The PDK used here is IHP SG13G2 with a modified .lib file: the timing, capacitance and power values were changed, while the .lef, .gds and wire RC files are unchanged. All results below are for the modified .lib, and differ from what the original PDK gives.

$ cat config.mk
export PLATFORM = ihp-sg13g2
export DESIGN_NAME = mem_arbiter
export DESIGN_NICKNAME = d
export VERILOG_FILES = /design/src/rtl/mem_arb_pkg.sv /design/src/rtl/arb_ifetch_buf.sv /design/src/rtl/mem_arbiter.sv
export SDC_FILE = /design/constraint.sdc
export NUM_CORES = 1
export LEC_CHECK = 0
export BUFFER_PORTS_ARGS = -buffer_cell sg13g2_buf_2
export CORE_MARGIN = 20
export CORE_UTILIZATION = 30
export CTS_BUF_LIST = sg13g2_buf_4
export CTS_CLUSTER_DIAMETER = 80
export DETAILED_ROUTE_END_ITERATION = 8
export GPL_TIMING_DRIVEN = 1
export LIB_FILES = /design/modified/sg13g2_stdcell_typ_1p20V_25C.lib
export PLACE_DENSITY = 0.52
export SYNTH_ARGS = -nofsm -noshare
export SYNTH_HDL_FRONTEND = slang
export SYNTH_SLANG_ARGS = --single-unit
$ cat constraint.sdc
create_clock -name clk -period 1.67 [get_ports clk]
set_clock_uncertainty 0.2 [all_clocks]
set_input_delay 0.167 -clock clk [delete_from_list [all_inputs] [get_ports clk]]
set_output_delay 0.167 -clock clk [all_outputs]
set_load 0.1 [all_outputs]
$ cat src/rtl/mem_arb_pkg.sv
// Shared types and constants for the fetch/data memory arbiter.
// State encoding, watchdog counter width, timed-out read data.
package mem_arb_pkg;

  typedef enum logic [2:0] {
    IDLE,
    BUSY_I,
    BUSY_D,
    DONE_I,
    DONE_D
  } arb_state_t;

  localparam int CNT_W = 8;

  localparam logic [31:0] ERR_RDATA = 32'h0;

endpackage

$ cat src/rtl/arb_ifetch_buf.sv
// Single-entry fetch buffer: valid/tag/data, hit compare, fill, inval.
// Ports: look_addr->hit/hit_data, fill_*, wr_grant/wr_addr invalidate.
module arb_ifetch_buf #(
  parameter int AW = 32,
  parameter int DW = 32
) (
  input  logic          clk,
  input  logic          nrst,
  input  logic [AW-1:0] look_addr,
  output logic          hit,
  output logic [DW-1:0] hit_data,
  input  logic          fill,
  input  logic [AW-1:0] fill_addr,
  input  logic [DW-1:0] fill_data,
  input  logic          wr_grant,
  input  logic [AW-1:0] wr_addr
);

  logic          vld;
  logic [AW-1:0] tag;
  logic [DW-1:0] data;

  assign hit      = vld && (tag == look_addr);
  assign hit_data = data;

  always_ff @(posedge clk or negedge nrst) begin
    if (!nrst) begin
      vld  <= 1'b0;
      tag  <= '0;
      data <= '0;
    end else if (fill) begin
      vld  <= 1'b1;
      tag  <= fill_addr;
      data <= fill_data;
    end else if (wr_grant && (wr_addr == tag)) begin
      vld  <= 1'b0;
    end
  end

endmodule

$ cat src/rtl/mem_arbiter.sv
// Fetch/data arbiter onto one variable-latency memory, data priority.
// Ports: if_*, d_* requesters; m_* memory; err on watchdog timeout.
// Option: MEM_ARB_IFETCH_BUF_EN adds a one-entry fetch buffer.
module mem_arbiter
  import mem_arb_pkg::*;
#(
  parameter int          AW      = 32,
  parameter int          DW      = 32,
  parameter int unsigned TIMEOUT = 255
) (
  input  logic          clk,
  input  logic          nrst,
  input  logic          if_req,
  input  logic [AW-1:0] if_addr,
  output logic [DW-1:0] if_rdata,
  output logic          if_ack,
  input  logic          d_req,
  input  logic          d_wr,
  input  logic [AW-1:0] d_addr,
  input  logic [DW-1:0] d_wdata,
  output logic [DW-1:0] d_rdata,
  output logic          d_ack,
  output logic          err,
  output logic          m_req,
  output logic          m_wr,
  output logic [AW-1:0] m_addr,
  output logic [DW-1:0] m_wdata,
  input  logic [DW-1:0] m_rdata,
  input  logic          m_ack
);

  arb_state_t       state, state_nxt;
  logic [CNT_W-1:0] cnt;
  logic             busy, tmo, fin;
  logic             hit, fill, wr_grant;
  logic [DW-1:0]    hit_data, end_data;

  assign busy = (state == BUSY_I) || (state == BUSY_D);

  // m_ack in the timeout cycle wins, so tmo needs !m_ack
  assign tmo = busy && !m_ack && (TIMEOUT != 0) &&
               ((32'(cnt) + 32'd1) == TIMEOUT);
  assign fin = m_ack || tmo;

  assign end_data = m_ack ? m_rdata : DW'(ERR_RDATA);
  assign fill     = (state == BUSY_I) && m_ack;
  assign wr_grant = (state == IDLE) && d_req && d_wr;

`ifdef MEM_ARB_IFETCH_BUF_EN
  arb_ifetch_buf #(.AW(AW), .DW(DW)) u_buf (
    .clk       (clk),
    .nrst      (nrst),
    .look_addr (if_addr),
    .hit       (hit),
    .hit_data  (hit_data),
    .fill      (fill),
    .fill_addr (m_addr),
    .fill_data (m_rdata),
    .wr_grant  (wr_grant),
    .wr_addr   (d_addr)
  );
`else
  assign hit      = 1'b0;
  assign hit_data = '0;
`endif

  always_ff @(posedge clk or negedge nrst) begin
    if (!nrst) state <= IDLE;
    else       state <= state_nxt;
  end

  always_comb begin
    state_nxt = state;
    unique case (state)
      IDLE: begin
        if (d_req)       state_nxt = BUSY_D;
        else if (if_req) state_nxt = hit ? DONE_I : BUSY_I;
      end
      BUSY_I: if (fin) state_nxt = DONE_I;
      BUSY_D: if (fin) state_nxt = DONE_D;
      DONE_I: state_nxt = IDLE;
      DONE_D: state_nxt = IDLE;
      default: state_nxt = IDLE;
    endcase
  end

  always_ff @(posedge clk or negedge nrst) begin
    if (!nrst) begin
      cnt      <= '0;
      m_req    <= 1'b0;
      m_wr     <= 1'b0;
      m_addr   <= '0;
      m_wdata  <= '0;
      if_ack   <= 1'b0;
      d_ack    <= 1'b0;
      err      <= 1'b0;
      if_rdata <= '0;
      d_rdata  <= '0;
    end else begin
      cnt    <= busy ? cnt + 1'b1 : '0;
      m_req  <= (state_nxt == BUSY_I) ||
                (state_nxt == BUSY_D);
      if_ack <= (state_nxt == DONE_I);
      d_ack  <= (state_nxt == DONE_D);
      err    <= tmo;
      if (state == IDLE) begin
        if (d_req) begin
          m_wr    <= d_wr;
          m_addr  <= d_addr;
          m_wdata <= d_wdata;
        end else if (if_req && hit) begin
          if_rdata <= hit_data;
        end else if (if_req) begin
          m_wr   <= 1'b0;
          m_addr <= if_addr;
        end
      end
      if ((state == BUSY_I) && fin) if_rdata <= end_data;
      if ((state == BUSY_D) && fin) d_rdata  <= end_data;
    end
  end

endmodule

$ cat ihp-sg13g2_excerpts/config.mk
# Some lines of ihp-sg13g2/config.mk
# A value set with ?= is a default, which the design's own settings replace.
export DONT_USE_CELLS += \
sg13g2_lgcp_1 \
sg13g2_sighold \
sg13g2_slgcp_1 \
sg13g2_dfrbp_2
export IO_PLACER_V ?= Metal2
export IO_PLACER_H ?= Metal3
export CORE_MARGIN ?= 17.5
export PLACE_DENSITY ?= 0.65
export MIN_ROUTING_LAYER    ?= Metal2
export MAX_ROUTING_LAYER    ?= Metal5
$ cat ihp-sg13g2_excerpts/tech.lef
# Some lines of ihp-sg13g2/lef/sg13g2_tech.lef
LAYER Metal1
  TYPE ROUTING ;
  DIRECTION HORIZONTAL ;
  PITCH 0.42 ;
  WIDTH 0.16 ;
END Metal1
LAYER Metal2
  TYPE ROUTING ;
  DIRECTION VERTICAL ;
  PITCH 0.48 ;
  WIDTH 0.20 ;
END Metal2
LAYER Metal3
  TYPE ROUTING ;
  DIRECTION HORIZONTAL ;
  PITCH 0.42 ;
  WIDTH 0.20 ;
END Metal3
LAYER Metal4
  TYPE ROUTING ;
  DIRECTION VERTICAL ;
  PITCH 0.48 ;
  WIDTH 0.20 ;
END Metal4
LAYER Metal5
  TYPE ROUTING ;
  DIRECTION HORIZONTAL ;
  PITCH 0.42 ;
  WIDTH 0.20 ;
END Metal5
# Some lines of ihp-sg13g2/lef/sg13g2_stdcell.lef
SITE CoreSite
  CLASS CORE ;
  SIZE 0.48 BY 3.78 ;
END CoreSite
$ cat ihp-sg13g2_excerpts/setRC.tcl
# Some lines of ihp-sg13g2/setRC.tcl
# kohm/um and pF/um, for estimates until the routed wires are extracted.
set_layer_rc -layer Metal2 -resistance 2.53519E-03 -capacitance 1.69121E-04
set_layer_rc -layer Metal3 -resistance 1.54329E-03 -capacitance 1.82832E-04
set_layer_rc -layer Metal4 -resistance 6.31424E-04 -capacitance 1.66454E-04
set_layer_rc -layer Metal5 -resistance 6.84051E-04 -capacitance 8.57431E-05
set_wire_rc -signal -resistance 2.07259E-03 -capacitance 1.73072E-04
set_wire_rc -clock -resistance 2.48603E-03 -capacitance 1.44812E-04
$ cat ihp-sg13g2_excerpts/modified/cells.lib
/* Modified .lib (not the original IHP SG13G2 values) */
/* An excerpt, not the whole library; the values are the modified ones that the flow read. Cells:
   for some kinds of gate, the type with the most total area after synthesis of the first run. It
   also covers part of the worst setup path after layout of the first run. Delay tables are given
   for some arcs of that path, cut to the rows and columns near its slews and loads. Where several
   tables fit an arc's edges, the slowest sets its delay; tables that set no delay on this path are
   left out. Further tables are examples, with their first few index points only. Everything else is
   left out. */
/* /design/modified/sg13g2_stdcell_typ_1p20V_25C.lib (modified) */
library (sg13g2_stdcell_typ_1p20V_25C) {
  delay_model : table_lookup;
  capacitive_load_unit (1,pf);
  leakage_power_unit : "1pW";
  time_unit : "1ns";
  voltage_unit : "1V";
  input_threshold_pct_fall : 50;
  input_threshold_pct_rise : 50;
  nom_voltage : 1.2;
  output_threshold_pct_fall : 50;
  output_threshold_pct_rise : 50;
  slew_lower_threshold_pct_fall : 20;
  slew_lower_threshold_pct_rise : 20;
  slew_upper_threshold_pct_fall : 80;
  slew_upper_threshold_pct_rise : 80;
  power_lut_template (POWER_7x7ds1) {
    variable_1 : input_transition_time;
    variable_2 : total_output_net_capacitance;
  }
  lu_table_template (TIMING_DELAY_7x7ds1) {
    variable_1 : input_net_transition;
    variable_2 : total_output_net_capacitance;
  }
  power_lut_template (passive_POWER_7x1ds1) {
    variable_1 : input_transition_time;
  }
  cell (sg13g2_a21oi_1) {
    area : 9.072;
    cell_leakage_power : 187.742;
    pin (Y) {
      direction : "output";
      function : "!((A1*A2)+B1)";
      max_capacitance : 0.3;
      timing () {
        related_pin : "A1";
        timing_sense : negative_unate;
        timing_type : combinational;
        cell_rise (TIMING_DELAY_7x7ds1) {
          index_1 ("0.0186, 0.0966");
          index_2 ("0.001, 0.0234, 0.039");
          values ( \
            "0.0356518, 0.135814, 0.204239", \
            "0.0552123, 0.160483, 0.22923" \
          );
        }
      }
    }
    pin (A1) {
      direction : "input";
      capacitance : 0.00385782;
      rise_capacitance : 0.00382198;
      fall_capacitance : 0.00389366;
    }
    pin (A2) {
      direction : "input";
      capacitance : 0.00390335;
      rise_capacitance : 0.00396265;
      fall_capacitance : 0.00384404;
    }
    pin (B1) {
      direction : "input";
      capacitance : 0.00368421;
      rise_capacitance : 0.00377446;
      fall_capacitance : 0.00359397;
    }
  }
  cell (sg13g2_and4_1) {
    area : 14.5152;
    cell_leakage_power : 230.902;
    pin (X) {
      direction : "output";
      function : "(A*B*C*D)";
      max_capacitance : 0.3;
      timing () {
        related_pin : "A";
        timing_sense : positive_unate;
        timing_type : combinational;
        cell_rise (TIMING_DELAY_7x7ds1) {
          index_1 ("0.0186, 0.0966, 0.174");
          index_2 ("0.001, 0.0234, 0.039");
          values ( \
            "0.135402, 0.234013, 0.288239", \
            "0.171193, 0.270621, 0.324751", \
            "0.200426, 0.300945, 0.355435" \
          );
        }
      }
    }
    pin (A) {
      direction : "input";
      capacitance : 0.00239347;
      rise_capacitance : 0.00237996;
      fall_capacitance : 0.00240697;
    }
    pin (B) {
      direction : "input";
      capacitance : 0.00252075;
      rise_capacitance : 0.00255556;
      fall_capacitance : 0.00248592;
    }
    pin (C) {
      direction : "input";
      capacitance : 0.0025161;
      rise_capacitance : 0.00256032;
      fall_capacitance : 0.00247188;
    }
    pin (D) {
      direction : "input";
      capacitance : 0.00252414;
      rise_capacitance : 0.00257789;
      fall_capacitance : 0.00247038;
    }
  }
  cell (sg13g2_buf_8) {
    area : 23.5872;
    cell_leakage_power : 720.398;
    pin (X) {
      direction : "output";
      function : "A";
      max_capacitance : 2.4;
    }
    pin (A) {
      direction : "input";
      capacitance : 0.0119064;
      rise_capacitance : 0.0121053;
      fall_capacitance : 0.0117076;
    }
  }
  cell (sg13g2_dfrbpq_1) {
    area : 48.9888;
    cell_leakage_power : 821.931;
    pin (Q) {
      direction : "output";
      function : "IQ";
      max_capacitance : 0.3;
    }
    pin (CLK) {
      direction : "input";
      capacitance : 0.00276968;
      rise_capacitance : 0.00296935;
      fall_capacitance : 0.00253673;
      internal_power () {
        rise_power (passive_POWER_7x1ds1) {
          index_1 ("0.0186, 0.0966, 0.174");
          values ( \
            "0.0192214, 0.0185493, 0.0185952" \
          );
        }
      }
    }
    pin (D) {
      direction : "input";
      capacitance : 0.00141962;
      rise_capacitance : 0.00140953;
      fall_capacitance : 0.00142972;
    }
    pin (RESET_B) {
      direction : "input";
      capacitance : 0.00508666;
      rise_capacitance : 0.00509659;
      fall_capacitance : 0.00507838;
    }
    ff (IQ,IQN) {
      clear : "RESET_B'";
      clocked_on : "CLK";
      next_state : "D";
    }
  }
  cell (sg13g2_dfrbpq_2) {
    area : 50.8032;
    pin (Q) {
      direction : "output";
      function : "IQ";
      max_capacitance : 0.6;
      timing () {
        related_pin : "CLK";
        timing_sense : non_unate;
        timing_type : rising_edge;
        cell_fall (TIMING_DELAY_7x7ds1) {
          index_1 ("0.0186, 0.0966");
          index_2 ("0.001, 0.0468, 0.078");
          values ( \
            "0.205159, 0.281878, 0.325", \
            "0.251379, 0.328009, 0.371178" \
          );
        }
      }
    }
    pin (CLK) {
      direction : "input";
      capacitance : 0.00277906;
      rise_capacitance : 0.00297907;
      fall_capacitance : 0.00254571;
    }
    pin (D) {
      direction : "input";
      capacitance : 0.00142328;
      rise_capacitance : 0.00141333;
      fall_capacitance : 0.00143324;
    }
    pin (RESET_B) {
      direction : "input";
      capacitance : 0.00513072;
      rise_capacitance : 0.00514108;
      fall_capacitance : 0.00512209;
    }
    ff (IQ,IQN) {
      clear : "RESET_B'";
      clocked_on : "CLK";
      next_state : "D";
    }
  }
  cell (sg13g2_dlygate4sd3_1) {
    area : 16.3296;
    pin (X) {
      direction : "output";
      function : "A";
      max_capacitance : 0.3;
      timing () {
        related_pin : "A";
        timing_sense : positive_unate;
        timing_type : combinational;
        cell_fall (TIMING_DELAY_7x7ds1) {
          index_1 ("0.0186, 0.0966, 0.174");
          index_2 ("0.001, 0.0234");
          values ( \
            "0.297912, 0.362753", \
            "0.333722, 0.398544", \
            "0.363721, 0.428595" \
          );
        }
      }
    }
    pin (A) {
      direction : "input";
      capacitance : 0.00208743;
      rise_capacitance : 0.00206159;
      fall_capacitance : 0.00211329;
    }
  }
  cell (sg13g2_inv_1) {
    area : 5.4432;
    cell_leakage_power : 104.585;
    pin (Y) {
      direction : "output";
      function : "!(A)";
      max_capacitance : 0.3;
      timing () {
        related_pin : "A";
        timing_sense : negative_unate;
        timing_type : combinational;
        cell_rise (TIMING_DELAY_7x7ds1) {
          index_1 ("0.0186, 0.0966, 0.174");
          index_2 ("0.001, 0.0234");
          values ( \
            "0.0211816, 0.0874438", \
            "0.0410284, 0.1312", \
            "0.0509431, 0.165861" \
          );
        }
      }
    }
    pin (A) {
      direction : "input";
      capacitance : 0.00324022;
      rise_capacitance : 0.0032987;
      fall_capacitance : 0.00318175;
    }
  }
  cell (sg13g2_mux2_1) {
    area : 18.144;
    cell_leakage_power : 532.092;
    pin (X) {
      direction : "output";
      function : "(!S*A0)+(S*A1)";
      max_capacitance : 0.3;
      timing () {
        related_pin : "A0";
        timing_sense : positive_unate;
        timing_type : combinational;
        cell_rise (TIMING_DELAY_7x7ds1) {
          index_1 ("0.0186, 0.0966, 0.174");
          index_2 ("0.001, 0.0234");
          values ( \
            "0.0878716, 0.166418", \
            "0.127371, 0.206288", \
            "0.154251, 0.234161" \
          );
        }
      }
      internal_power () {
        related_pin : "S";
        rise_power (POWER_7x7ds1) {
          index_1 ("0.0186, 0.0966");
          index_2 ("0.001, 0.0234, 0.039");
          values ( \
            "0.0142505, 0.0148481, 0.0148912", \
            "0.0141071, 0.0146744, 0.0147661" \
          );
        }
      }
    }
    pin (A0) {
      direction : "input";
      capacitance : 0.00383716;
      rise_capacitance : 0.00389575;
      fall_capacitance : 0.00377855;
    }
    pin (A1) {
      direction : "input";
      capacitance : 0.00398076;
      rise_capacitance : 0.00403912;
      fall_capacitance : 0.0039224;
    }
    pin (S) {
      direction : "input";
      capacitance : 0.00696943;
      rise_capacitance : 0.00703329;
      fall_capacitance : 0.00690556;
    }
  }
  cell (sg13g2_nand3_1) {
    area : 9.072;
    cell_leakage_power : 94.1596;
    pin (Y) {
      direction : "output";
      function : "!(A*B*C)";
      max_capacitance : 0.3;
      timing () {
        related_pin : "C";
        timing_sense : negative_unate;
        timing_type : combinational;
        cell_fall (TIMING_DELAY_7x7ds1) {
          index_1 ("0.0186, 0.0966");
          index_2 ("0.001, 0.0234, 0.039");
          values ( \
            "0.0468639, 0.157861, 0.234063", \
            "0.0679722, 0.183486, 0.260097" \
          );
        }
      }
      internal_power () {
        related_pin : "C";
        rise_power (POWER_7x7ds1) {
          index_1 ("0.0186, 0.0966");
          index_2 ("0.001, 0.0234");
          values ( \
            "0.00330629, 0.00332304", \
            "0.00300782, 0.00317305" \
          );
        }
      }
    }
    pin (A) {
      direction : "input";
      capacitance : 0.00273578;
      rise_capacitance : 0.00276995;
      fall_capacitance : 0.00270161;
    }
    pin (B) {
      direction : "input";
      capacitance : 0.00285902;
      rise_capacitance : 0.00295916;
      fall_capacitance : 0.00275887;
    }
    pin (C) {
      direction : "input";
      capacitance : 0.00283021;
      rise_capacitance : 0.00294524;
      fall_capacitance : 0.00271519;
    }
  }
  cell (sg13g2_nor2_1) {
    area : 7.2576;
    cell_leakage_power : 87.8989;
    pin (Y) {
      direction : "output";
      function : "!(A+B)";
      max_capacitance : 0.3;
      timing () {
        related_pin : "B";
        timing_sense : negative_unate;
        timing_type : combinational;
        cell_rise (TIMING_DELAY_7x7ds1) {
          index_1 ("0.0186, 0.0966, 0.174");
          index_2 ("0.001, 0.0234");
          values ( \
            "0.0372159, 0.176278", \
            "0.0612342, 0.213347", \
            "0.0742079, 0.248271" \
          );
        }
      }
    }
    pin (A) {
      direction : "input";
      capacitance : 0.00291905;
      rise_capacitance : 0.00289169;
      fall_capacitance : 0.00294641;
    }
    pin (B) {
      direction : "input";
      capacitance : 0.0028023;
      rise_capacitance : 0.00287306;
      fall_capacitance : 0.00273153;
    }
  }
  cell (sg13g2_o21ai_1) {
    area : 9.072;
    cell_leakage_power : 259.612;
    pin (Y) {
      direction : "output";
      function : "!((A1+A2)*B1)";
      max_capacitance : 0.3;
      timing () {
        related_pin : "B1";
        timing_sense : negative_unate;
        timing_type : combinational;
        when : "(!A1 * A2)";
        cell_rise (TIMING_DELAY_7x7ds1) {
          index_1 ("0.0186, 0.0966, 0.174");
          index_2 ("0.001, 0.0234");
          values ( \
            "0.0262113, 0.103863", \
            "0.049992, 0.147256", \
            "0.0625123, 0.18345" \
          );
        }
      }
    }
    pin (A1) {
      direction : "input";
      capacitance : 0.00407958;
      rise_capacitance : 0.00419166;
      fall_capacitance : 0.00396749;
    }
    pin (A2) {
      direction : "input";
      capacitance : 0.00404213;
      rise_capacitance : 0.00426832;
      fall_capacitance : 0.00381593;
    }
    pin (B1) {
      direction : "input";
      capacitance : 0.00388365;
      rise_capacitance : 0.00399254;
      fall_capacitance : 0.00377476;
    }
  }
  cell (sg13g2_or2_1) {
    area : 9.072;
    pin (X) {
      direction : "output";
      function : "(A+B)";
      max_capacitance : 0.3;
      timing () {
        related_pin : "B";
        timing_sense : positive_unate;
        timing_type : combinational;
        cell_fall (TIMING_DELAY_7x7ds1) {
          index_1 ("0.0186, 0.0966");
          index_2 ("0.001, 0.0234");
          values ( \
            "0.0851561, 0.149287", \
            "0.116797, 0.181785" \
          );
        }
      }
    }
    pin (A) {
      direction : "input";
      capacitance : 0.00301187;
      rise_capacitance : 0.00300035;
      fall_capacitance : 0.00302339;
    }
    pin (B) {
      direction : "input";
      capacitance : 0.00280249;
      rise_capacitance : 0.00286573;
      fall_capacitance : 0.00273923;
    }
  }
  cell (sg13g2_or2_2) {
    area : 10.8864;
    cell_leakage_power : 242.091;
    pin (X) {
      direction : "output";
      function : "(A+B)";
      max_capacitance : 0.6;
    }
    pin (A) {
      direction : "input";
      capacitance : 0.00299643;
      rise_capacitance : 0.00298213;
      fall_capacitance : 0.00301074;
    }
    pin (B) {
      direction : "input";
      capacitance : 0.00278603;
      rise_capacitance : 0.00284996;
      fall_capacitance : 0.00272209;
    }
  }
  cell (sg13g2_xor2_1) {
    area : 14.5152;
    cell_leakage_power : 186.665;
    pin (X) {
      direction : "output";
      function : "(A^B)";
      max_capacitance : 0.3;
      timing () {
        related_pin : "A";
        timing_sense : non_unate;
        timing_type : combinational;
        cell_rise (TIMING_DELAY_7x7ds1) {
          index_1 ("0.0186, 0.0966, 0.174");
          index_2 ("0.001, 0.0234, 0.039");
          values ( \
            "0.0781058, 0.253587, 0.373774", \
            "0.116162, 0.29761, 0.418188", \
            "0.139451, 0.334668, 0.456255" \
          );
        }
      }
    }
    pin (A) {
      direction : "input";
      capacitance : 0.00637725;
      rise_capacitance : 0.00645315;
      fall_capacitance : 0.00630134;
    }
    pin (B) {
      direction : "input";
      capacitance : 0.00570053;
      rise_capacitance : 0.00579061;
      fall_capacitance : 0.00561044;
    }
  }
}
Results with the modified .lib:
Use of the excerpt's cells after synthesis of the first run.
Cells by type: dfrbpq_1 (number 143, area of all instances 7005.4 um^2); mux2_1 (number 96, area of all instances 1741.8 um^2); nand3_1 (number 68, area of all instances 616.9 um^2); o21ai_1 (number 67, area of all instances 607.8 um^2); inv_1 (number 68, area of all instances 370.1 um^2); buf_8 (number 12, area of all instances 283.0 um^2); nor2_1 (number 13, area of all instances 94.3 um^2); xor2_1 (number 6, area of all instances 87.1 um^2); and4_1 (number 2, area of all instances 29.0 um^2); a21oi_1 (number 2, area of all instances 18.1 um^2); or2_2 (number 1, area of all instances 10.9 um^2); or2_1 (number 1, area of all instances 9.1 um^2); types not in the excerpt (12) (number 43, area of all instances 401.0 um^2); all cells (number 522, area of all instances 11274.7 um^2).

Worst setup path after layout of the first run, arc by arc. Loads are pin plus wire capacitance. Wire resistance can move a delay away from a plain table lookup.

Path type: flip-flop to flip-flop. Launch clock arrival: 0.3304 ns.

Arcs: dfrbpq_2 (arc CLK -> Q, edge in and out rise -> fall, wire delay to the input 0.0000 ns, input slew 0.0338 ns, output load 0.0312 pF, arc delay 0.2644 ns); or2_1 (arc B -> X, edge in and out fall -> fall, wire delay to the input 0.0005 ns, input slew 0.0742 ns, output load 0.0072 pF, arc delay 0.1257 ns); nor2_1 (arc B -> Y, edge in and out fall -> rise, wire delay to the input 0.0000 ns, input slew 0.0393 ns, output load 0.0130 pF, arc delay 0.1197 ns); buf_8 (arc A -> X, edge in and out rise -> rise, wire delay to the input 0.0001 ns, input slew 0.1297 ns, output load 0.0392 pF, arc delay 0.0989 ns); buf_8 (arc A -> X, edge in and out rise -> rise, wire delay to the input 0.0010 ns, input slew 0.0302 ns, output load 0.0442 pF, arc delay 0.0647 ns); buf_2 (arc A -> X, edge in and out rise -> rise, wire delay to the input 0.0011 ns, input slew 0.0287 ns, output load 0.0340 pF, arc delay 0.0922 ns); nand3_1 (arc C -> Y, edge in and out rise -> fall, wire delay to the input 0.0002 ns, input slew 0.0651 ns, output load 0.0030 pF, arc delay 0.0697 ns); dlygate4sd3_1 (arc A -> X, edge in and out fall -> fall, wire delay to the input 0.0000 ns, input slew 0.0513 ns, output load 0.0062 pF, arc delay 0.3278 ns); o21ai_1 (arc B1 -> Y, edge in and out fall -> rise, wire delay to the input 0.0001 ns, input slew 0.0378 ns, output load 0.0018 pF, arc delay 0.0350 ns).

Arrival: 1.5318 ns. Required time: 1.6475 ns. Path slack: 0.1157 ns.

Results with the modified .lib:
==> results.sh, run 1 <==
export IMPL_outcome="finished, violations left"
export IMPL_violations="max-fanout violations"
export IMPL_avgRoutedWirePerCell_um=29.4
export IMPL_seq_power_share_pct=47.3
export IMPL_cap_violations=0
export IMPL_path_clk_slew_ps=30
export IMPL_grt_pass1_vias=6015
export IMPL_tapCellCount=0
export IMPL_die_h_um=234
export IMPL_powerDensity_nw_per_um2=1550
export IMPL_drive_gt1_share_pct=33.3
export IMPL_cts_root_buf="buf_4"
export IMPL_synth_cells=522
export IMPL_cp_arrival_ps=1530
export IMPL_period_share_pct=93.1
export IMPL_synth_simple_area_share_pct=7.89
export IMPL_fillers=2134
export IMPL_fmax_ghz=0.643
export IMPL_muxShareOfSynthArea_pct=15.4
export IMPL_nNetsFinal=1151
export IMPL_ff2ff_path_depth=8
export IMPL_p_total_mw=26.2
export IMPL_coreArea_sq_um=36600
export IMPL_mappedNetlistArea_sq_um=11300
export IMPL_numCtsBuffers=49
export IMPL_grt_usage_pct=7.30
export IMPL_clkLatencyLatePin_ps=330
export IMPL_grt_max_degree=17
export IMPL_min_period_ps=1550
export IMPL_clock_sinks=143
export IMPL_hpwlAfterDp_um=22500
export IMPL_viasPerCell=5.32
export IMPL_area_delta_synth_final_pct=50.0
export IMPL_vias=5478
export IMPL_antenna_found_initial=0
export IMPL_rows=50
export IMPL_switching_share_pct=31.8
export IMPL_clkPwrFrac_pct=11.7
export IMPL_power_leakage_nw=1890
export IMPL_syn_nets=656
export IMPL_comb_power_share_pct=41.1
export IMPL_slew_headroom_pct=89.5
export IMPL_wl_metal4_um=467
export IMPL_avgSynthCellArea_sq_um=21.6
export IMPL_ctsHtreeMaxLevel=5
export IMPL_die_w_um=234
export IMPL_drv_slew=0
export IMPL_drv_fanout=1
export IMPL_wirelength_um=30300
export IMPL_fin_tns_setup_ps=0
export IMPL_wl_metal2_um=16900
export IMPL_peakVddDrop_mv=17.7
export IMPL_placed_cell_area_sq_um=13900
export IMPL_gp_congestion=0.560
export IMPL_reg2reg_slack_ps=120
export IMPL_min_path_type="primary input to flip-flop"
export IMPL_drtIter0Drc=253
export IMPL_p_sw_mw=8.35
export IMPL_dominantRegCellSynth="dfrbpq_1"
export IMPL_critical_path_class="flip-flop to flip-flop"
export IMPL_synth_yosys_seq_area_share_pct=62.1
export IMPL_end_kind="flip-flop"
export IMPL_grt_ovfl_total=0
export IMPL_wl_metal3_um=12900
export IMPL_design_area_sq_um=16900
export IMPL_start_kind="flip-flop"
export IMPL_dr_pass1_iters=4
export IMPL_drc=0
export IMPL_required_ps=1650
export IMPL_clockBufferDepth=3
export IMPL_initial_core_util_pct=30.8
export IMPL_ys_types=24
export IMPL_finalSetupViolations=0
export IMPL_worst_path_max_fanout=8
export IMPL_p_int_mw=17.9
export IMPL_cts_tree="done"
export IMPL_grt_pass1_wl_um=44600
export IMPL_holdPathStages=4
export IMPL_io_buffers=266
export IMPL_worst_pin_slew_ps=263
export IMPL_die_area_sq_um=54700
export IMPL_ant_nets=0
export IMPL_synthXorXnorAreaFrac_pct=1.03
export IMPL_rsz0062_at_grt="false"
export IMPL_yosys_warnings=1
export IMPL_hold_violations=0
export IMPL_num_antenna_cells=0
export IMPL_synth_comb_area_leader="multiplexers"
export IMPL_post_route_util_pct=46.3
export IMPL_ys_ff_latch=143
export IMPL_io_pins=267
export IMPL_synth_compound_area_share_pct=5.79
==> worst max-delay path: stages (launching register included) <==
cell and delay [ps]:
dfrbpq_2 260, or2_1 130, nor2_1 120, buf_8 100, buf_8 60, buf_2 90, nand3_1 70, dlygate4sd3_1 330
o21ai_1 40
==> synth_stat cells (all sizes together), types with 2 or more instances <==
master  number  area [sq um]
nand2        6          43.5
buf         37           499
xor2         6          87.1
xnor2        2          29.0
mux2        96          1740
and4         2          29.0
nand3       68           617
a21oi        3          32.7
inv         68           370
o21ai       67           608
nand2b       3          27.2
and3         2          25.4
or2          2          20.0
nor2        13          94.3
dfrbpq     143          7010
==> power groups by stage <==
stage	registers (mW)	logic [mW]	clock network (mW)
finish	12.4	10.8	3.06
CTS	12.4	10.8	3.12
global route	12.5	11.1	3.30
detailed placement	12.4	10.4	0
global placement	12.5	10.4	0
floorplan	17.3	2.86	0
==> layout by cell type, fill, tap and decap left out <==
cell type,synthesis,layout
and4_1,2,2
a21oi_2,1,1
o21ai_1,67,67
nand4_1,1,1
inv_1,68,83
xnor2_1,2,2
mux2_1,96,96
or2_2,1,1
nor2_1,13,13
buf_1,18,55
buf_8,12,6
or2_1,1,1
buf_4,4,51
buf_2,3,283
xor2_1,6,6
and3_1,2,2
nor3_1,1,1
nand2b_1,3,3
nand2_1,6,6
a21oi_1,2,2
nand3b_1,1,1
dfrbpq_2,0,1
dfrbpq_1,143,142
nand3_1,68,68
dlygate4sd3_1,0,135
a21o_1,1,1
==> flip-flops by register name, indices dropped and copies added (netlist names) <==
register,cells
d_rdata,32
if_rdata,32
m_addr,32
m_wdata,32
cnt,8
state,2
d_ack,1
err,1
if_ack,1
m_req,1
m_wr,1
==> final cells by class <==
cell class | count | area (sq um) | area share, %
Sequential cell | 143 | 7010 | 41.4
Timing Repair Buffer | 481 | 5340 | 31.6
Multi-Input combinational cell | 274 | 3400 | 20.1
Clock buffer | 49 | 711 | 4.21
Inverter | 68 | 370 | 2.19
Clock inverter | 15 | 81.6 | 0.483
==> cells by family after synthesis <==
group / after synthesis
AO/OA/AOI/OAI: 71
multiplexers: 96
AND/OR/NAND/NOR: 99
buffers and inverters: 105
XOR/XNOR: 8
flip-flops: 143
==> metal layers <==
metal | GRT usage (%) | part of all wire [%] | vias to the layer above
Metal1 | - | - | 2871
Metal2 | 18.9 | 56 | 2536
Metal3 | 11.1 | 43 | 71
Metal4 | 0 | 1.5 | 0
Metal5 | 0 | 0 | -
==> final timing paths <==
| check | from | to |
|---|---|---|
| max in group asynchronous | nrst | cnt[4] |
| setup reg to reg | d_ack | if_rdata[16] |
| setup / recovery | d_ack | if_rdata[16] |
| hold reg to reg | if_rdata[25] | if_rdata[25] |
| hold / removal | m_rdata[28] | d_rdata[28] |
| min in group asynchronous | nrst | if_rdata[22] |
==> stage by stage <==
stage	setup slack [ps]	instances	hold slack, ps
finish	116	1030	109
global route	0.382	1030	55.6
CTS	66.8	1029	81.0
detailed placement	70.2	830	129
global placement	131	830	136
floorplan	1.59	522	68.4
==> repair_timing <==
item                                    in CTS  in global routing
setup buffers                                0                  1
endpoints found under the hold margin      134                  0
hold buffers                               135                  0
gates resized for setup                      0                  1
endpoints found under the setup margin       0                 11
(Power assumes the default switching activity.)
==> run 2, diff against run 1 <==
MAX_ROUTING_LAYER = Metal4   (was unset)
Results with the modified .lib:
==> results.sh, run 2 (synthesis gave the netlist of run 1 again) <==
export IMPL_outcome="finished, violations left"
export IMPL_violations="max-fanout violations"
export IMPL_die_area_sq_um=54700
export IMPL_end_kind="flip-flop"
export IMPL_clkLatencyLatePin_ps=340
export IMPL_viasPerCell=5.28
export IMPL_peakVddDrop_mv=17.6
export IMPL_drive_gt1_share_pct=33.3
export IMPL_layout_commonest_cell="buf_2"
export IMPL_min_period_ps=1550
export IMPL_gp_congestion=0.702
export IMPL_worst_path_max_fanout=8
export IMPL_rsz0062_at_grt="false"
export IMPL_powerDensity_nw_per_um2=1550
export IMPL_drv_slew=0
export IMPL_seq_power_share_pct=47.3
export IMPL_clockBufferDepth=3
export IMPL_hold_path_startpoint="m_rdata[11]"
export IMPL_reg2reg_to="if_rdata[16]"
export IMPL_avgRoutedWirePerCell_um=29.4
export IMPL_grt_pass1_vias=6038
export IMPL_switching_share_pct=31.8
export IMPL_slew_headroom_pct=89.4
export IMPL_hold_violations=0
export IMPL_grt_pass1_wl_um=44800
export IMPL_period_share_pct=92.9
export IMPL_p_total_mw=26.2
export IMPL_tapCellCount=0
export IMPL_antenna_found_initial=0
export IMPL_grt_ovfl_total=0
export IMPL_clkPwrFrac_pct=11.7
export IMPL_coreArea_sq_um=36600
export IMPL_io_pins=267
export IMPL_r2r_start="state[1]"
export IMPL_die_w_um=234
export IMPL_vias=5438
export IMPL_holdPathStages=4
export IMPL_reg2reg_slack_ps=120
export IMPL_finalSetupViolations=0
export IMPL_cap_violations=0
export IMPL_final_cell_mix="buf_2, dfrbpq_1, dlygate4sd3_1"
export IMPL_multi_input_area_sq_um=3400
export IMPL_power_leakage_nw=1890
export IMPL_ff2ff_path_depth=8
export IMPL_io_buffers=266
export IMPL_num_antenna_cells=0
export IMPL_initial_core_util_pct=30.8
export IMPL_die_h_um=234
export IMPL_drv_fanout=1
export IMPL_dr_pass1_iters=4
export IMPL_drc=0
export IMPL_nNetsFinal=1151
export IMPL_hpwlAfterDp_um=22500
export IMPL_critical_path_class="flip-flop to flip-flop"
export IMPL_comb_power_share_pct=41.0
export IMPL_numCtsBuffers=49
export IMPL_ctsHtreeMaxLevel=5
export IMPL_fin_tns_setup_ps=0
export IMPL_area_delta_synth_final_pct=50.0
export IMPL_grt_max_degree=17
export IMPL_ant_nets=0
export IMPL_wl_metal3_um=12900
export IMPL_grt_usage_pct=10.1
export IMPL_path_clk_slew_ps=30
export IMPL_p_sw_mw=8.34
export IMPL_rows=50
export IMPL_worst_hold_path_endpoint="if_rdata[11]"
export IMPL_drtIter0Drc=202
export IMPL_required_ps=1650
export IMPL_min_path_type="primary input to flip-flop"
export IMPL_cts_root_buf="buf_4"
export IMPL_p_int_mw=17.9
export IMPL_cts_tree="done"
export IMPL_wl_metal4_um=323
export IMPL_fmax_ghz=0.644
export IMPL_wl_metal2_um=17100
export IMPL_worst_pin_slew_ps=266
export IMPL_start_kind="flip-flop"
export IMPL_fillers=2134
export IMPL_wirelength_um=30300
export IMPL_clock_sinks=143
export IMPL_cp_arrival_ps=1530
export IMPL_seqCellArea_sq_um=7010
run 2: cell counts in the layout (fill, tap and decap cells not counted):
Identical to the previous run, type by type.
run 2: critical path, stage by stage, from the launching register on:
cell,delay [ps]
dfrbpq_1,250
or2_1,130
nor2_1,120
buf_8,100
buf_8,60
buf_2,90
nand3_1,70
dlygate4sd3_1,330
o21ai_1,30
run 2: how the worst max path moves through the flow:
stage / end / start / cells past startpoint
after floorplan: m_addr[10] / d_ack / 7
after global placement: if_rdata[19] / state[1] / 6
after detailed placement: if_rdata[15] / state[1] / 6
after CTS: if_rdata[16] / d_ack / 8
after global routing: if_rdata[13] / state[1] / 6
final: if_rdata[16] / state[1] / 8
run 2: final cells by class:
class | instances | share of cell area, %
repair buffers | 481 | 31.6
clock buffers | 49 | 4.21
inverters | 68 | 2.19
flip-flops and latches | 143 | 41.4
clock inverters | 15 | 0.483
multi-input cells | 274 | 20.1
run 2: through the flow:
step | hold WS, ps | setup slack, ps | utilization, % | cells | cell area [sq um]
after floorplan | 68.4 | 1.59 | - | 522 | 11300
after global placement | 136 | 131 | 38.0 | 830 | 13900
after detailed placement | 129 | 70.2 | 38.0 | 830 | 13900
after CTS | 81.0 | 66.8 | 46.2 | 1029 | 16900
after global routing | 45.4 | 0.303 | 46.3 | 1030 | 16900
final | 104 | 118 | 46.3 | 1030 | 16900
run 2: power groups by stage:
stage,registers (mW),clock network [mW],logic [mW]
after floorplan,17.3,0,2.86
after global placement,12.5,0,10.4
after detailed placement,12.4,0,10.4
after CTS,12.4,3.12,10.8
after global routing,12.5,3.31,11.1
final,12.4,3.06,10.8
run 2: metal layers:
| layer | up-vias | GRT usage, % | part of all wire, % |
|---|---|---|---|
| Metal3 | 58 | 11.1 | 43 |
| Metal2 | 2511 | 19.0 | 56 |
| Metal1 | 2869 | - | - |
| Metal5 | - | - | 0 |
| Metal4 | 0 | 0 | 1.1 |
run 2: timing repair:
item / 4_1_cts / 5_1_grt
hold buffers: 135 / 0
hold endpoints to repair: 134 / 0
endpoints found under the setup margin: 0 / 8
setup buffers: 0 / 1
gates resized for setup: 0 / 1
==> run 3, diff against run 2 <==
ABC_CLOCK_PERIOD_IN_PS = 1540   (was unset)
clock period = 1.54 ns   (was 1.67 ns; I/O delays follow)
Results with the modified .lib:
==> results.sh, run 3 (synthesis gave the netlist of run 1 again) <==
export IMPL_r2r_start="cnt[1]"
export IMPL_rsz0062_at_grt="false"
export IMPL_grt_pass1_wl_um=43700
export IMPL_placed_cell_area_sq_um=14000
export IMPL_wl_metal2_um=17200
export IMPL_slowest_delay_ps=330
export IMPL_cts_root_buf="buf_4"
export IMPL_grt_usage_pct=9.87
export IMPL_viasPerCell=5.19
export IMPL_drtIter0Drc=211
export IMPL_drive_gt1_share_pct=34.0
export IMPL_fmax_ghz=0.663
export IMPL_routed_top_layer="Metal4"
export IMPL_dr_pass1_iters=4
export IMPL_p_sw_mw=9.02
export IMPL_clock_sinks=143
export IMPL_switching_share_pct=31.7
export IMPL_hold_violations=0
export IMPL_io_buffers=266
export IMPL_worst_pin_slew_ps=217
export IMPL_worst_slack_ps=31.5
export IMPL_required_ps=1530
export IMPL_start_kind="primary input"
export IMPL_worst_path_max_fanout=8
export IMPL_design_area_sq_um=17000
export IMPL_reg2reg_to="if_rdata[31]"
export IMPL_wl_metal3_um=12500
export IMPL_die_area_sq_um=54700
export IMPL_numCtsBuffers=49
export IMPL_p_total_mw=28.5
export IMPL_fin_hold_ws_ps=98.4
export IMPL_cap_violations=0
export IMPL_clockBufferDepth=3
export IMPL_power_leakage_nw=1890
export IMPL_endpoint="m_addr[3]"
export IMPL_die_h_um=234
export IMPL_grt_max_degree=17
export IMPL_gp_congestion=0.699
export IMPL_crit_start="d_req"
export IMPL_end_kind="flip-flop"
export IMPL_clkLatencyLatePin_ps=340
export IMPL_slowest_stage="dlygate4sd3_1"
export IMPL_min_path_type="primary input to flip-flop"
export IMPL_ctsHtreeMaxLevel=5
export IMPL_comb_power_share_pct=41.2
export IMPL_peakVddDrop_mv=16.4
export IMPL_avgRoutedWirePerCell_um=29.0
export IMPL_powerDensity_nw_per_um2=1680
export IMPL_critical_path_class="primary input to flip-flop"
export IMPL_crit_cells=7
export IMPL_worst_path_dominant_cell_family="buffers and inverters"
export IMPL_wirelength_um=29900
export IMPL_wl_metal4_um=254
export IMPL_die_w_um=234
export IMPL_p_int_mw=19.4
export IMPL_reg2reg_slack_ps=120
export IMPL_period_share_pct=98.0
export IMPL_ff2ff_path_depth=7
export IMPL_crit_chain="dlygate4sd3_1, buf_2, buf_2, buf_1, mux2_1, dlygate4sd3_1, mux2_1"
export IMPL_path_clk_slew_ps=40
export IMPL_grt_pass1_vias=5862
export IMPL_violations="max-fanout violations"
export IMPL_cts_tree="done"
export IMPL_ant_nets=0
export IMPL_nNetsFinal=1151
export IMPL_io_pins=267
export IMPL_min_period_ps=1510
export IMPL_crit_buf_inv=5
export IMPL_drv_fanout=1
export IMPL_dp_slack_ps=33.2
export IMPL_layout_commonest_cell="buf_2"
export IMPL_outcome="finished, violations left"
export IMPL_coreArea_sq_um=36600
export IMPL_rows=50
export IMPL_finalSetupViolations=0
export IMPL_clkPwrFrac_pct=11.5
export IMPL_hpwlAfterDp_um=22600
export IMPL_initial_core_util_pct=30.8
export IMPL_slew_headroom_pct=91.3
export IMPL_final_cell_mix="buf_2, dfrbpq_1, dlygate4sd3_1"
export IMPL_tapCellCount=0
export IMPL_cp_arrival_ps=1500
export IMPL_area_delta_synth_final_pct=50.7
export IMPL_vias=5348
export IMPL_fin_tns_setup_ps=0
export IMPL_num_antenna_cells=0
export IMPL_seq_power_share_pct=47.3
export IMPL_drv_slew=0
export IMPL_grt_ovfl_total=0
export IMPL_drc=0
export IMPL_antenna_found_initial=0
run 3: cell count changes in the layout (fill, tap and decap cells not counted), sizes merged:
cell	change
buf	+2
dlygate4sd3	-2
run 3: through the flow:
stage | util (%) | instances
6_report | 46.5 | 1030
5_1_grt | 46.5 | 1030
4_1_cts | 46.4 | 1029
3_5_place_dp | 38.3 | 832
3_3_place_gp | 38.2 | 831
2_1_floorplan | - | 522
run 3: worst reg2reg max path, stage by stage (launching register included):
cell      delay, ps
dfrbpq_1        280
and4_1          200
nand4_1         110
buf_2           100
a21oi_2          80
buf_4           120
buf_2           120
o21ai_1          70
run 3: repair_timing:
item,4_1_cts,5_1_grt
endpoints found under the setup margin,0,25
endpoints found under the hold margin,136,0
hold buffers,133,0
setup buffers,0,1
resized for setup,0,6
run 3: power groups by stage:
stage	Clock (mW)	Combinational (mW)	Sequential, mW
finish	3.28	11.7	13.4
CTS	3.35	11.8	13.5
floorplan	0	3.10	18.8
global placement	0	11.3	13.5
global route	3.53	12.1	13.6
detailed placement	0	11.3	13.5
run 3: cell type report:
type,count,area (sq um)
clock inverters,15,81.6
fillers,2127,19600
inverters,68,370
repair buffers,481,5410
clock buffers,49,711
multi-input cells,274,3410
flip-flops and latches,143,7010
run 3: worst min path at each step:
stage	start	to	slack [ps]	cells past startpoint
after floorplan	d_wr	m_wr	60	2
after global placement	d_wr	m_wr	120	3
after detailed placement	d_wr	m_wr	120	3
after CTS	d_wr	m_wr	70	4
after global routing	m_rdata[13]	d_rdata[13]	60	4
final	d_wr	m_wr	100	4
run 3: per-layer routing:
layer	global-route usage (%)	up-vias
Metal5	-	-
Metal4	0	0
Metal3	10.7	33
Metal2	18.7	2436
Metal1	-	2879
